`src/rtl/load_store_unit_pkg.sv`:
```
// Shared load/store funct3 codes, access-check record and funct3 legality helper.
package load_store_unit_pkg;

  localparam logic [2:0] LOAD_LB     = 3'b000;
  localparam logic [2:0] LOAD_LH     = 3'b001;
  localparam logic [2:0] LOAD_LW     = 3'b010;
  localparam logic [2:0] LOAD_LD     = 3'b011;
  localparam logic [2:0] LOAD_LBU    = 3'b100;
  localparam logic [2:0] LOAD_LHU    = 3'b101;
  localparam logic [2:0] LOAD_LWU    = 3'b110;
  localparam logic [2:0] STORE_SB    = 3'b000;
  localparam logic [2:0] STORE_SH    = 3'b001;
  localparam logic [2:0] STORE_SW    = 3'b010;
  localparam logic [2:0] STORE_SD    = 3'b011;
  localparam logic [2:0] FUNCT3_RSVD = 3'b111;

  typedef struct packed {
    logic illegal;
    logic misaligned;
    logic crossing;
  } access_chk_t;

  // Doubleword and LWU only exist on RV64; stores have no unsigned forms.
  function automatic logic funct3_illegal(input logic write, input logic [2:0] funct3,
                                          input logic xlen64);
    logic bad;
    bad = (funct3 == FUNCT3_RSVD) || (write && funct3[2]);
    if (!xlen64 && ((funct3 == LOAD_LD) || (funct3 == LOAD_LWU) || (write && funct3 == STORE_SD)))
      bad = 1'b1;
    return bad;
  endfunction

endpackage

```
`src/rtl/load_store_unit_if.sv`:
```
// Core-side request/response bundle and memory-side beat bundle for the load/store unit.
interface load_store_unit_if #(parameter int XLEN = 32) ();
  logic            req_valid;
  logic            req_ready;
  logic            req_write;
  logic [2:0]      req_funct3;
  logic [XLEN-1:0] req_address;
  logic [XLEN-1:0] req_store_data;
  logic            resp_valid;
  logic [XLEN-1:0] resp_load_data;
  logic            resp_misaligned;
  logic            resp_illegal;

  modport master (
    output req_valid, req_write, req_funct3, req_address, req_store_data,
    input  req_ready, resp_valid, resp_load_data, resp_misaligned, resp_illegal
  );
  modport slave (
    input  req_valid, req_write, req_funct3, req_address, req_store_data,
    output req_ready, resp_valid, resp_load_data, resp_misaligned, resp_illegal
  );
endinterface

interface load_store_unit_mem_if #(parameter int XLEN = 32) ();
  localparam int BYTES = XLEN / 8;
  logic             mem_valid;
  logic             mem_ready;
  logic             mem_write;
  logic [XLEN-1:0]  mem_address;
  logic [XLEN-1:0]  mem_write_data;
  logic [BYTES-1:0] mem_write_mask;
  logic [XLEN-1:0]  mem_read_data;

  modport master (
    output mem_valid, mem_write, mem_address, mem_write_data, mem_write_mask,
    input  mem_ready, mem_read_data
  );
  modport slave (
    input  mem_valid, mem_write, mem_address, mem_write_data, mem_write_mask,
    output mem_ready, mem_read_data
  );
endinterface

```
`src/rtl/load_store_unit_lsu_align.sv`:
```
// Combinational lane alignment: store data/mask placement over two words and load
// extraction with sign/zero extension. No state, no handshake.
module lsu_align #(
  parameter int XLEN = 32
) (
  input  logic [$clog2(XLEN/8)-1:0] offset,
  input  logic [1:0]                size_log2,
  input  logic                      unsigned_load,
  input  logic [XLEN-1:0]           store_data,
  input  logic [2*XLEN-1:0]         read_buf,
  output logic [2*XLEN-1:0]         write_vec,
  output logic [2*(XLEN/8)-1:0]     write_mask,
  output logic [XLEN-1:0]           load_result
);
  localparam int BYTES = XLEN / 8;

  logic [7:0]      size_mask;
  logic [XLEN-1:0] shifted;
  logic            sign;
  logic            fill;

  always_comb begin
    size_mask = 8'h00;
    case (size_log2)
      2'd0:    size_mask = 8'h01;
      2'd1:    size_mask = 8'h03;
      2'd2:    size_mask = 8'h0F;
      default: size_mask = 8'hFF;
    endcase
    write_vec  = {{XLEN{1'b0}}, store_data} << {offset, 3'b000};
    write_mask = (2*BYTES)'(size_mask) << offset;
  end

  always_comb begin
    shifted = XLEN'(read_buf >> {offset, 3'b000});
    sign    = 1'b0;
    case (size_log2)
      2'd0:    sign = shifted[7];
      2'd1:    sign = shifted[15];
      2'd2:    sign = shifted[31];
      default: sign = shifted[XLEN-1];
    endcase
    fill        = sign & ~unsigned_load;
    load_result = '0;
    for (int i = 0; i < XLEN; i++)
      load_result[i] = (i < (8 << size_log2)) ? shifted[i] : fill;
  end

endmodule

```
`src/rtl/load_store_unit.sv`:
```
// Load/store unit: one request at a time, 1-2 bus beats, response 1 cycle after last beat.
// Stalls on mem_ready; faults respond at T+1. Define MISALIGNED_SPLIT_EN to split misaligned accesses.
module load_store_unit
  import load_store_unit_pkg::*;
#(
  parameter int XLEN = 32
) (
  input logic                 clk,
  input logic                 reset_n,
  load_store_unit_if.slave     core,
  load_store_unit_mem_if.master mem
);
  localparam int BYTES = XLEN / 8;
  localparam int OFFW  = $clog2(BYTES);

  localparam logic [1:0] S_IDLE  = 2'd0;
  localparam logic [1:0] S_BEAT0 = 2'd1;
`ifdef MISALIGNED_SPLIT_EN
  localparam logic [1:0] S_BEAT1 = 2'd2;
`endif
  localparam logic [1:0] S_RESP  = 2'd3;

  logic [1:0]      state;
  logic            r_write;
  logic [2:0]      r_funct3;
  logic [XLEN-1:0] r_address;
  logic [XLEN-1:0] r_store_data;
  logic            resp_valid_q;
  logic            resp_mis_q;
  logic            resp_ill_q;
  logic [XLEN-1:0] resp_data_q;

  access_chk_t     chk;
  logic [OFFW-1:0] req_offset;
  logic [OFFW-1:0] align_mask;
  logic [OFFW+1:0] cross_sum;
  logic            fault;
  logic            fault_mis;

  logic [2*XLEN-1:0]  read_view;
  logic [2*XLEN-1:0]  write_vec;
  logic [2*BYTES-1:0] write_mask_vec;
  logic [XLEN-1:0]    load_result;
  logic [XLEN-1:0]    beat_base;
  logic               in_beat1;
  logic               mem_valid_int;
  logic               drive_write;

  // Request classification happens on the live request so a fault can skip the bus entirely.
  always_comb begin
    req_offset     = core.req_address[OFFW-1:0];
    align_mask     = OFFW'((32'd1 << core.req_funct3[1:0]) - 32'd1);
    cross_sum      = {2'b00, req_offset} + ((OFFW+2)'(1) << core.req_funct3[1:0]);
    chk.illegal    = funct3_illegal(core.req_write, core.req_funct3, XLEN == 64);
    chk.misaligned = |(req_offset & align_mask);
    chk.crossing   = cross_sum > (OFFW+2)'(BYTES);
`ifdef MISALIGNED_SPLIT_EN
    fault     = chk.illegal;
    fault_mis = 1'b0;
`else
    fault     = chk.illegal | chk.misaligned;
    fault_mis = chk.misaligned & ~chk.illegal;
`endif
  end

`ifdef MISALIGNED_SPLIT_EN
  logic            r_crossing;
  logic [XLEN-1:0] lo_buf;

  always_ff @(posedge clk or negedge reset_n) begin
    if (!reset_n) begin
      r_crossing <= 1'b0;
      lo_buf     <= '0;
    end else begin
      if (state == S_IDLE && core.req_valid)
        r_crossing <= chk.crossing;
      if (state == S_BEAT0 && mem.mem_ready)
        lo_buf <= mem.mem_read_data;
    end
  end

  // Second beat data is used live; only the first word needs holding.
  assign in_beat1  = (state == S_BEAT1);
  assign read_view = in_beat1 ? {mem.mem_read_data, lo_buf}
                              : {{XLEN{1'b0}}, mem.mem_read_data};
`else
  logic unused_crossing;
  assign unused_crossing = chk.crossing;
  assign in_beat1        = 1'b0;
  assign read_view       = {{XLEN{1'b0}}, mem.mem_read_data};
`endif

  lsu_align #(.XLEN(XLEN)) u_align (
    .offset        (r_address[OFFW-1:0]),
    .size_log2     (r_funct3[1:0]),
    .unsigned_load (r_funct3[2]),
    .store_data    (r_store_data),
    .read_buf      (read_view),
    .write_vec     (write_vec),
    .write_mask    (write_mask_vec),
    .load_result   (load_result)
  );

  always_ff @(posedge clk or negedge reset_n) begin
    if (!reset_n) begin
      state        <= S_IDLE;
      r_write      <= 1'b0;
      r_funct3     <= '0;
      r_address    <= '0;
      r_store_data <= '0;
      resp_valid_q <= 1'b0;
      resp_data_q  <= '0;
      resp_mis_q   <= 1'b0;
      resp_ill_q   <= 1'b0;
    end else begin
      resp_valid_q <= 1'b0;
      resp_data_q  <= '0;
      resp_mis_q   <= 1'b0;
      resp_ill_q   <= 1'b0;
      case (state)
        S_IDLE: begin
          if (core.req_valid) begin
            r_write      <= core.req_write;
            r_funct3     <= core.req_funct3;
            r_address    <= core.req_address;
            r_store_data <= core.req_store_data;
            if (fault) begin
              state        <= S_RESP;
              resp_valid_q <= 1'b1;
              resp_ill_q   <= chk.illegal;
              resp_mis_q   <= fault_mis;
            end else begin
              state <= S_BEAT0;
            end
          end
        end
        S_BEAT0: begin
          if (mem.mem_ready) begin
`ifdef MISALIGNED_SPLIT_EN
            if (r_crossing) state <= S_BEAT1;
            else
`endif
            begin
              state        <= S_RESP;
              resp_valid_q <= 1'b1;
              resp_data_q  <= r_write ? '0 : load_result;
            end
          end
        end
`ifdef MISALIGNED_SPLIT_EN
        S_BEAT1: begin
          if (mem.mem_ready) begin
            state        <= S_RESP;
            resp_valid_q <= 1'b1;
            resp_data_q  <= r_write ? '0 : load_result;
          end
        end
`endif
        S_RESP:  state <= S_IDLE;
        default: state <= S_IDLE;
      endcase
    end
  end

  // Beat outputs derive only from registered request state, so they hold through stalls.
  assign mem_valid_int = (state == S_BEAT0) || in_beat1;
  assign drive_write   = mem_valid_int && r_write;
  assign beat_base     = {r_address[XLEN-1:OFFW], {OFFW{1'b0}}};

  assign mem.mem_valid      = mem_valid_int;
  assign mem.mem_write      = drive_write;
  assign mem.mem_address    = !mem_valid_int ? '0 :
                              in_beat1 ? beat_base + XLEN'(BYTES) : beat_base;
  assign mem.mem_write_data = !drive_write ? '0 :
                              in_beat1 ? write_vec[2*XLEN-1:XLEN] : write_vec[XLEN-1:0];
  assign mem.mem_write_mask = !drive_write ? '0 :
                              in_beat1 ? write_mask_vec[2*BYTES-1:BYTES]
                                       : write_mask_vec[BYTES-1:0];

  assign core.req_ready       = (state == S_IDLE);
  assign core.resp_valid      = resp_valid_q;
  assign core.resp_load_data  = resp_data_q;
  assign core.resp_misaligned = resp_mis_q;
  assign core.resp_illegal    = resp_ill_q;

endmodule

```
`src/flat_wrapper.sv`:
```
// flat-port wrapper written by rule: the top's interface ports become plain ports
module load_store_unit_flat import load_store_unit_pkg::*;
#(
  parameter int XLEN = 32
)
  (clk, reset_n, core_req_valid, core_req_write, core_req_funct3, core_req_address, core_req_store_data, core_req_ready, core_resp_valid, core_resp_load_data, core_resp_misaligned, core_resp_illegal, mem_mem_valid, mem_mem_write, mem_mem_address, mem_mem_write_data, mem_mem_write_mask, mem_mem_ready, mem_mem_read_data);
  load_store_unit_if #(.XLEN(XLEN)) core_i ();
  load_store_unit_mem_if #(.XLEN(XLEN)) mem_i ();
  input logic clk;
  input logic reset_n;
  input wire logic [$bits(core_i.req_valid)-1:0] core_req_valid;
  input wire logic [$bits(core_i.req_write)-1:0] core_req_write;
  input wire logic [$bits(core_i.req_funct3)-1:0] core_req_funct3;
  input wire logic [$bits(core_i.req_address)-1:0] core_req_address;
  input wire logic [$bits(core_i.req_store_data)-1:0] core_req_store_data;
  output wire logic [$bits(core_i.req_ready)-1:0] core_req_ready;
  output wire logic [$bits(core_i.resp_valid)-1:0] core_resp_valid;
  output wire logic [$bits(core_i.resp_load_data)-1:0] core_resp_load_data;
  output wire logic [$bits(core_i.resp_misaligned)-1:0] core_resp_misaligned;
  output wire logic [$bits(core_i.resp_illegal)-1:0] core_resp_illegal;
  output wire logic [$bits(mem_i.mem_valid)-1:0] mem_mem_valid;
  output wire logic [$bits(mem_i.mem_write)-1:0] mem_mem_write;
  output wire logic [$bits(mem_i.mem_address)-1:0] mem_mem_address;
  output wire logic [$bits(mem_i.mem_write_data)-1:0] mem_mem_write_data;
  output wire logic [$bits(mem_i.mem_write_mask)-1:0] mem_mem_write_mask;
  input wire logic [$bits(mem_i.mem_ready)-1:0] mem_mem_ready;
  input wire logic [$bits(mem_i.mem_read_data)-1:0] mem_mem_read_data;
  assign core_i.req_valid = core_req_valid;
  assign core_i.req_write = core_req_write;
  assign core_i.req_funct3 = core_req_funct3;
  assign core_i.req_address = core_req_address;
  assign core_i.req_store_data = core_req_store_data;
  assign core_req_ready = core_i.req_ready;
  assign core_resp_valid = core_i.resp_valid;
  assign core_resp_load_data = core_i.resp_load_data;
  assign core_resp_misaligned = core_i.resp_misaligned;
  assign core_resp_illegal = core_i.resp_illegal;
  assign mem_mem_valid = mem_i.mem_valid;
  assign mem_mem_write = mem_i.mem_write;
  assign mem_mem_address = mem_i.mem_address;
  assign mem_mem_write_data = mem_i.mem_write_data;
  assign mem_mem_write_mask = mem_i.mem_write_mask;
  assign mem_i.mem_ready = mem_mem_ready;
  assign mem_i.mem_read_data = mem_mem_read_data;
  load_store_unit #(.XLEN(XLEN)) u_core (.clk(clk), .reset_n(reset_n), .core(core_i), .mem(mem_i));
endmodule
```
`config.mk`:
```
export PLATFORM = asap7
export DESIGN_NAME = load_store_unit_flat
export DESIGN_NICKNAME = d
export VERILOG_FILES = /design/src/rtl/load_store_unit_pkg.sv /design/src/rtl/load_store_unit_if.sv /design/src/rtl/load_store_unit_lsu_align.sv /design/src/rtl/load_store_unit.sv /design/src/flat_wrapper.sv
export SDC_FILE = /design/constraint.sdc
export NUM_CORES = 1
export LEC_CHECK = 0
export ABC_CLOCK_PERIOD_IN_PS = 330
export BUFFER_PORTS_ARGS = -buffer_cell BUFx2_ASAP7_75t_R
export CORE_MARGIN = 2.5
export CORE_UTILIZATION = 30
export CORNER = BC
export DETAILED_ROUTE_END_ITERATION = 6
export PLACE_DENSITY = 0.51
export SKIP_CTS_REPAIR_TIMING = 1
export SLEW_MARGIN = 20
export SYNTH_ARGS = -nofsm -noshare
export SYNTH_HDL_FRONTEND = slang
export SYNTH_HIERARCHICAL = 1
export SYNTH_MINIMUM_KEEP_SIZE = 0
export SYNTH_SLANG_ARGS = --single-unit
```
`constraint.sdc`:
```
# times in ps, capacitances in fF
create_clock -name clk -period 330 [get_ports clk]
set_input_delay 49.5 -clock clk [delete_from_list [all_inputs] [get_ports clk]]
set_output_delay 49.5 -clock clk [all_outputs]
set_load 2 [all_outputs]
```
==> results of run 1 <==
==> power by group through the flow <==
| stage | logic, uW | registers, uW | clock network [uW] |
|---|---|---|---|
| 2_1_floorplan | 1790 | 803 | 0 |
| 3_3_place_gp | 2010 | 821 | 0 |
| 3_5_place_dp | 2010 | 820 | 0 |
| 4_1_cts | 2010 | 807 | 313 |
| 5_1_grt | 2100 | 818 | 325 |
| 6_report | 1990 | 807 | 305 |
==> layout make-up <==
cell class / instances / area (sq um) / area share [%]
Timing Repair Buffer: 219 / 16.37 / 12.96
Sequential cell: 105 / 39.80 / 31.51
Inverter: 94 / 4.214 / 3.336
Multi-Input combinational cell: 512 / 53.13 / 42.06
Tie cell: 139 / 6.080 / 4.813
Clock inverter: 6 / 1.604 / 1.270
Clock buffer: 10 / 1.152 / 0.9118
Tap cell: 136 / 3.966 / 3.139
==> metrics by stage <==
step           std cells  area, sq um
3_3_place_gp        1205        123.5
2_1_floorplan        918        110.1
5_1_grt             1221        126.3
4_1_cts             1221        126.2
3_5_place_dp        1205        123.5
6_report            1221        126.3
==> critical path: cells and delay by family (launching register included) <==
kind                   cells  cell delay, ps
buffers and inverters      3              72
AND/OR/NAND/NOR            3              56
flip-flops                 1              48
AO/OA/AOI/OAI              2              28
==> per-layer routing <==
layer	wire length (microns)	vias to the layer above	share of wire [%]	global-route usage (%)
M1	-	2951	-	-
M6	0	0	0	0
M3	1283	345	44	11.37
M2	1063	3984	36	11.79
M4	384	110	13	4.659
M7	0	-	0	0
M5	191	4	6.5	2.532
==> worst min path at each step <==
stage | from | to | slack, ps | cells past startpoint
final | reset_n | u_core/r_store_data[18] | -3 | 2
after global routing | core_req_address[16] | u_core/r_address[16] | 1 | 2
after CTS | core_req_address[29] | u_core/r_address[29] | 3 | 2
after detailed placement | u_core/r_store_data[23] | u_core/r_store_data[23] | 50 | 2
after global placement | u_core/r_address[18] | u_core/r_address[18] | 50 | 2
after floorplan | reset_n | u_core/core.resp_illegal | 33 | 0
==> registers in the layout, indices dropped and copies added (netlist names) <==
register	flops
u_core/r_store_data	32
u_core/r_funct3	3
u_core/state	2
u_core/core.resp_load_data	32
u_core/r_address	32
u_core/core.resp_valid	1
u_core/r_write	1
u_core/core.resp_misaligned	1
u_core/core.resp_illegal	1
==> qor.yml, run 1 <==
grt:
  grt-ovfl-total: 0
  grt_usage_pct: 6.144
  grt_pass1_wl_microns: 4247
  grt_pass1_vias: 7016
  grt_max_degree: 106
sta:
  period_minus_slack_ps: 314.7
  relSlewSlack_pct: 13.07
  setup_viol: 0
  max_freq_mhz: 3177
  hold_viol_final: 1
  worst_pin_slew_ps: 278.2
  slew_violations: 0
  rsz0062_at_grt: "no"
  period_share_pct: 95.37
  skew_ps: 3.926
  setup_slack_ps: 15.27
  fin_tns_setup_ps: 0
  whs_ps: -2.724
final_layout:
  antenna_cells: 0
  layout_common_cells: "BUFx2, AND2x2, DFFASRHQNx1, TIEHIx1, INVx1"
  layout.nets: 1184
  postLayoutCoreUtil_pct: 37.04
  area_growth_pct: 21.26
  drive_gt1_share_pct: 49.95
  layout_commonest_cell: "BUFx2"
  nFillCells: 1868
critical_path:
  reg2reg_depth: 7
  startpoint: "u_core/r_address[1]"
  crit_arrival_ps: 265
  r2r-end: "u_core/core.resp_load_data[23]"
  endpoint: "mem_mem_write_data[28]"
  cp-start-kind: "flop"
  r2r-start: "u_core/r_address[1]"
  crit_path_max_fanout: 26
  endpoint_kind: "output port"
  path_common_cell: "AND2x2"
  r2r_slack_ps: 59
  criticalPathCategory: "reg2out"
  cp_cell_sequence: "INVx3 -> BUFx3 -> AND2x2 -> AO21x1 -> OR2x2 -> OA21x2 -> AND2x2 -> BUFx2"
  cp.required_ps: 281
  cp_slowest_cell: "DFFASRHQNx1"
  cpPeakStageDelay_ps: 48
clock_network:
  cts_tree: "built"
  clk_pin_slew_ps: 28
  clock_latency_ps: 52
  ctsHtreeMaxLevel: 3
  cts_buffer_depth: 2
  numCtsBuffers: 9
  clkSinkCount: 105
  root_buffer: "BUFx4"
placement:
  gp_congestion: 0.5465
  dpl.hpwl_microns: 2237
  dp_slack_ps: 62.86
  port_buffers: 207
die:
  die_h_microns: 23.63
  io_pins: 210
  dieArea_sq_um: 558.6
  dieWidth_microns: 23.63
  core-area_sq_um: 341.1
  core.rowCount: 68
  start_util_pct: 30.54
pwr:
  p_switching_uw: 1302
  leakagePower_uw: 0.06701
  p_seq_share_pct: 26.0
  p_int_uw: 1802
  switching_share_pct: 41.94
  clkPwrFrac_pct: 9.8
  p_comb_share_pct: 64.2
  power.total_uw: 3104
  power-per-cell-area_nw_per_um2: 24570
  peakVddDrop_uv: 4780
route:
  ant_nets: 0
  wire_per_inst_microns: 2.394
  totalWireLength_microns: 2923
  drc: 0
  viasPerCell: 6.056
  dr_total_vias: 7394
  drt_iter0_markers: 194
  drt_pass1_iterations: 4
status:
  violations: "hold timing"
  outcome: "finished, violations left"
worst_hold_path:
  worstHoldPathType: "in2async"
flow_run:
  maxCapViolCount: 0
yosys:
  avgSynthCellArea_sq_um: 0.1332
  syn_area_sq_um: 104.2
  yosysWarnings: 34
  syn-instance-count: 782
(Power assumes the default switching activity.)
==> run 2, diff against run 1 <==
==> constraint.sdc (replaced) <==
# times in ps, capacitances in fF
create_clock -name clk -period 330 [get_ports clk]
set_input_delay 33 -clock clk [delete_from_list [all_inputs] [get_ports clk]]
set_output_delay 33 -clock clk [all_outputs]
set_load 2 [all_outputs]
==> run 2 against run 1 <==
The flow now finishes without violations. Largest cell class unchanged. Register-to-register slack gained 22 ps. Largest power group unchanged. Final area grew 5.7%. Count of clock-buffer cells in the layout shrank 1. Via count grew 7.3%. Clock power shrank 3%.
==> qor.yml, run 2 (same netlist as run 1, synthesis figures left out) <==
final_layout:
  area_growth_pct: 28.13  # was 21.26%
  antenna_cells: 0  # unchanged
  postLayoutCoreUtil_pct: 39.14  # was 37.04%
  nFillCells: 1807  # was 1,868
  layout.nets: 1279  # was 1,184
  fin_cells: 1316  # was 1,221
  layout_common_cells: "BUFx2, AND2x2, DFFASRHQNx1, TIEHIx1, INVx1"  # unchanged
  multiInputGateArea_sq_um: 53.07  # was 53.13 sq um
  ff_latch_area_sq_um: 39.80  # unchanged
  layout_commonest_cell: "BUFx2"  # unchanged
  drive_gt1_share_pct: 53.90  # was 49.95%
route:
  ant_nets: 0  # unchanged
  drt_pass1_iterations: 4  # unchanged
  wl_m3_microns: 1343  # was 1283 microns
  wire_per_inst_microns: 2.264  # was 2.394 microns
  drc: 0  # unchanged
  drt_iter0_markers: 139  # was 194
  wl_m2_microns: 1067  # was 1063 microns
  totalWireLength_microns: 2980  # was 2923 microns
  viasPerCell: 6.028  # was 6.056
  dr_total_vias: 7933  # was 7,394
  wl_m4_microns: 384  # unchanged
die:
  start_util_pct: 30.54  # unchanged
  core-area_sq_um: 341.1  # unchanged
  core.rowCount: 68  # unchanged
  die_h_microns: 23.63  # unchanged
  dieWidth_microns: 23.63  # unchanged
  dieArea_sq_um: 558.6  # unchanged
  io_pins: 210  # unchanged
critical_path:
  r2r-start: "u_core/r_address[0]"  # was u_core/r_address[1]
  crit_path_max_fanout: 44  # was 26
  reg2reg_depth: 6  # was 7
  r2r_slack_ps: 81  # was 59 ps
  criticalPathCategory: "reg2out"  # unchanged
  cp-start-kind: "flop"  # unchanged
  r2r-end: "u_core/core.resp_load_data[14]"  # was u_core/core.resp_load_data[23]
  cp.required_ps: 297  # was 281 ps
  cpPeakStageDelay_ps: 46  # was 48 ps
  cp_slowest_cell: "DFFASRHQNx1"  # unchanged
  crit_arrival_ps: 280  # was 265 ps
  endpoint_kind: "output port"  # unchanged
  cp_cell_sequence: "INVx2 -> INVx4 -> BUFx6f -> AO21x1 -> OR2x2 -> OA21x2 -> AND2x2 -> BUFx2"  # was INVx3 -> BUFx3 -> AND2x2 -> AO21x1 -> OR2x2 -> OA21x2 -> AND2x2 -> BUFx2
sta:
  skew_ps: 4.224  # was 3.926 ps
  fin_tns_setup_ps: 0  # unchanged
  max_freq_mhz: 3198  # was 3177 MHz
  setup_viol: 0  # unchanged
  rsz0062_at_grt: "no"  # unchanged
  hold_viol_final: 0  # was 1
  period_minus_slack_ps: 312.7  # was 314.7 ps
  relSlewSlack_pct: 63.25  # was 13.07%
  whs_ps: 3.451  # was -2.724 ps
  setup_slack_ps: 17.28  # was 15.27 ps
  worst_pin_slew_ps: 117.6  # was 278.2 ps
  slew_violations: 0  # unchanged
  period_share_pct: 94.76  # was 95.37%
grt:
  grt_max_degree: 54  # was 106
  grt-ovfl-total: 0  # unchanged
  grt_usage_pct: 6.219  # was 6.144%
  grt_pass1_wl_microns: 4290  # was 4247 microns
  grt_pass1_vias: 7075  # was 7,016
worst_hold_path:
  hold_start: "core_req_store_data[19]"
  hold_path_end: "u_core/r_store_data[19]"
  min_path_cells: 3
  worstHoldPathType: "in2reg"  # was in2async
clock_network:
  clk_pin_slew_ps: 27  # was 28 ps
  ctsHtreeMaxLevel: 3  # unchanged
  clock_latency_ps: 53  # was 52 ps
  clkSinkCount: 105  # unchanged
  numCtsBuffers: 9  # unchanged
  root_buffer: "BUFx4"  # unchanged
  cts_buffer_depth: 2  # unchanged
  cts_tree: "built"  # unchanged
placement:
  dp_slack_ps: 84.70  # was 62.86 ps
  port_buffers: 207  # unchanged
  gp_congestion: 0.5391  # was 0.5465
  dpl.hpwl_microns: 2273  # was 2237 microns
  numPlacedInstances: 1208  # was 1,205
pwr:
  power-per-cell-area_nw_per_um2: 23440  # was 24,570 nW/um^2
  leakagePower_uw: 0.07130  # was 0.06701 uW
  peakVddDrop_uv: 4849  # was 4780 uV
status:
  outcome: "finished, final reports clean"  # was finished, violations left
flow_run:
  maxCapViolCount: 0  # unchanged
[run 2: cell count changes in the layout (fill, tap and decap cells not counted), sizes merged]
| cell | previous run | this run |
|---|---|---|
| BUF | 229 | 323 |
| CKINVDC | 4 | 5 |
[run 2: metal layers]
metal	global-route usage, %	part of all wire (%)	vias up
M1	-	-	3141
M7	0	0	-
M6	0	0	0
M2	11.80	36	4307
M5	2.660	6.2	0
M4	4.735	13	104
M3	11.54	45	381
[run 2: worst max path at each step]
stage / startpoint / end / slack (ps) / depth (start not counted)
global route: u_core/r_address[1] / mem_mem_write_data[16] / 8 / 7
CTS: u_core/r_address[1] / mem_mem_write_data[19] / 21 / 7
floorplan: u_core/r_address[1] / mem_mem_write_data[29] / 123 / 9
detailed placement: u_core/r_address[1] / mem_mem_write_data[19] / 85 / 7
global placement: u_core/r_address[0] / u_core/core.resp_load_data[10] / 85 / 6
finish: u_core/r_address[1] / mem_mem_write_data[28] / 17 / 8
[run 2: cell type report]
cell class                 count  area share, %
tap                          136          2.971
inverter                      94          3.146
tie                          139          4.555
clock inverter                 7          1.442
clock buffer                   9         0.6881
sequential                   105          29.82
timing repair buffer         314          17.62
multi-input combinational    512          39.76
[run 2: report_power, final]
part / internal, uW / switching [uW] / leakage (uW) / total [uW]
clock network: 91.5 / 206 / 0.00145 / 297
logic: 1020 / 1010 / 0.0583 / 2020
registers: 698 / 110 / 0.0116 / 807
total: 1810 / 1320 / 0.0713 / 3130
[run 2: critical path, delay by kind of cell (launching register included)]
| kind | cells | cell delay (ps) |
|---|---|---|
| AOI/OAI and AO/OA | 2 | 40 |
| buffers and inverters | 4 | 85 |
| DFF | 1 | 46 |
| and+or+nand+nor | 2 | 31 |
[run 2: stage by stage]
stage,instance area [sq um],power (uW)
finish,133.5,3128
global route,133.5,3262
CTS,126.8,3131
detailed placement,123.9,2835
global placement,123.9,2837
floorplan,110.1,2596
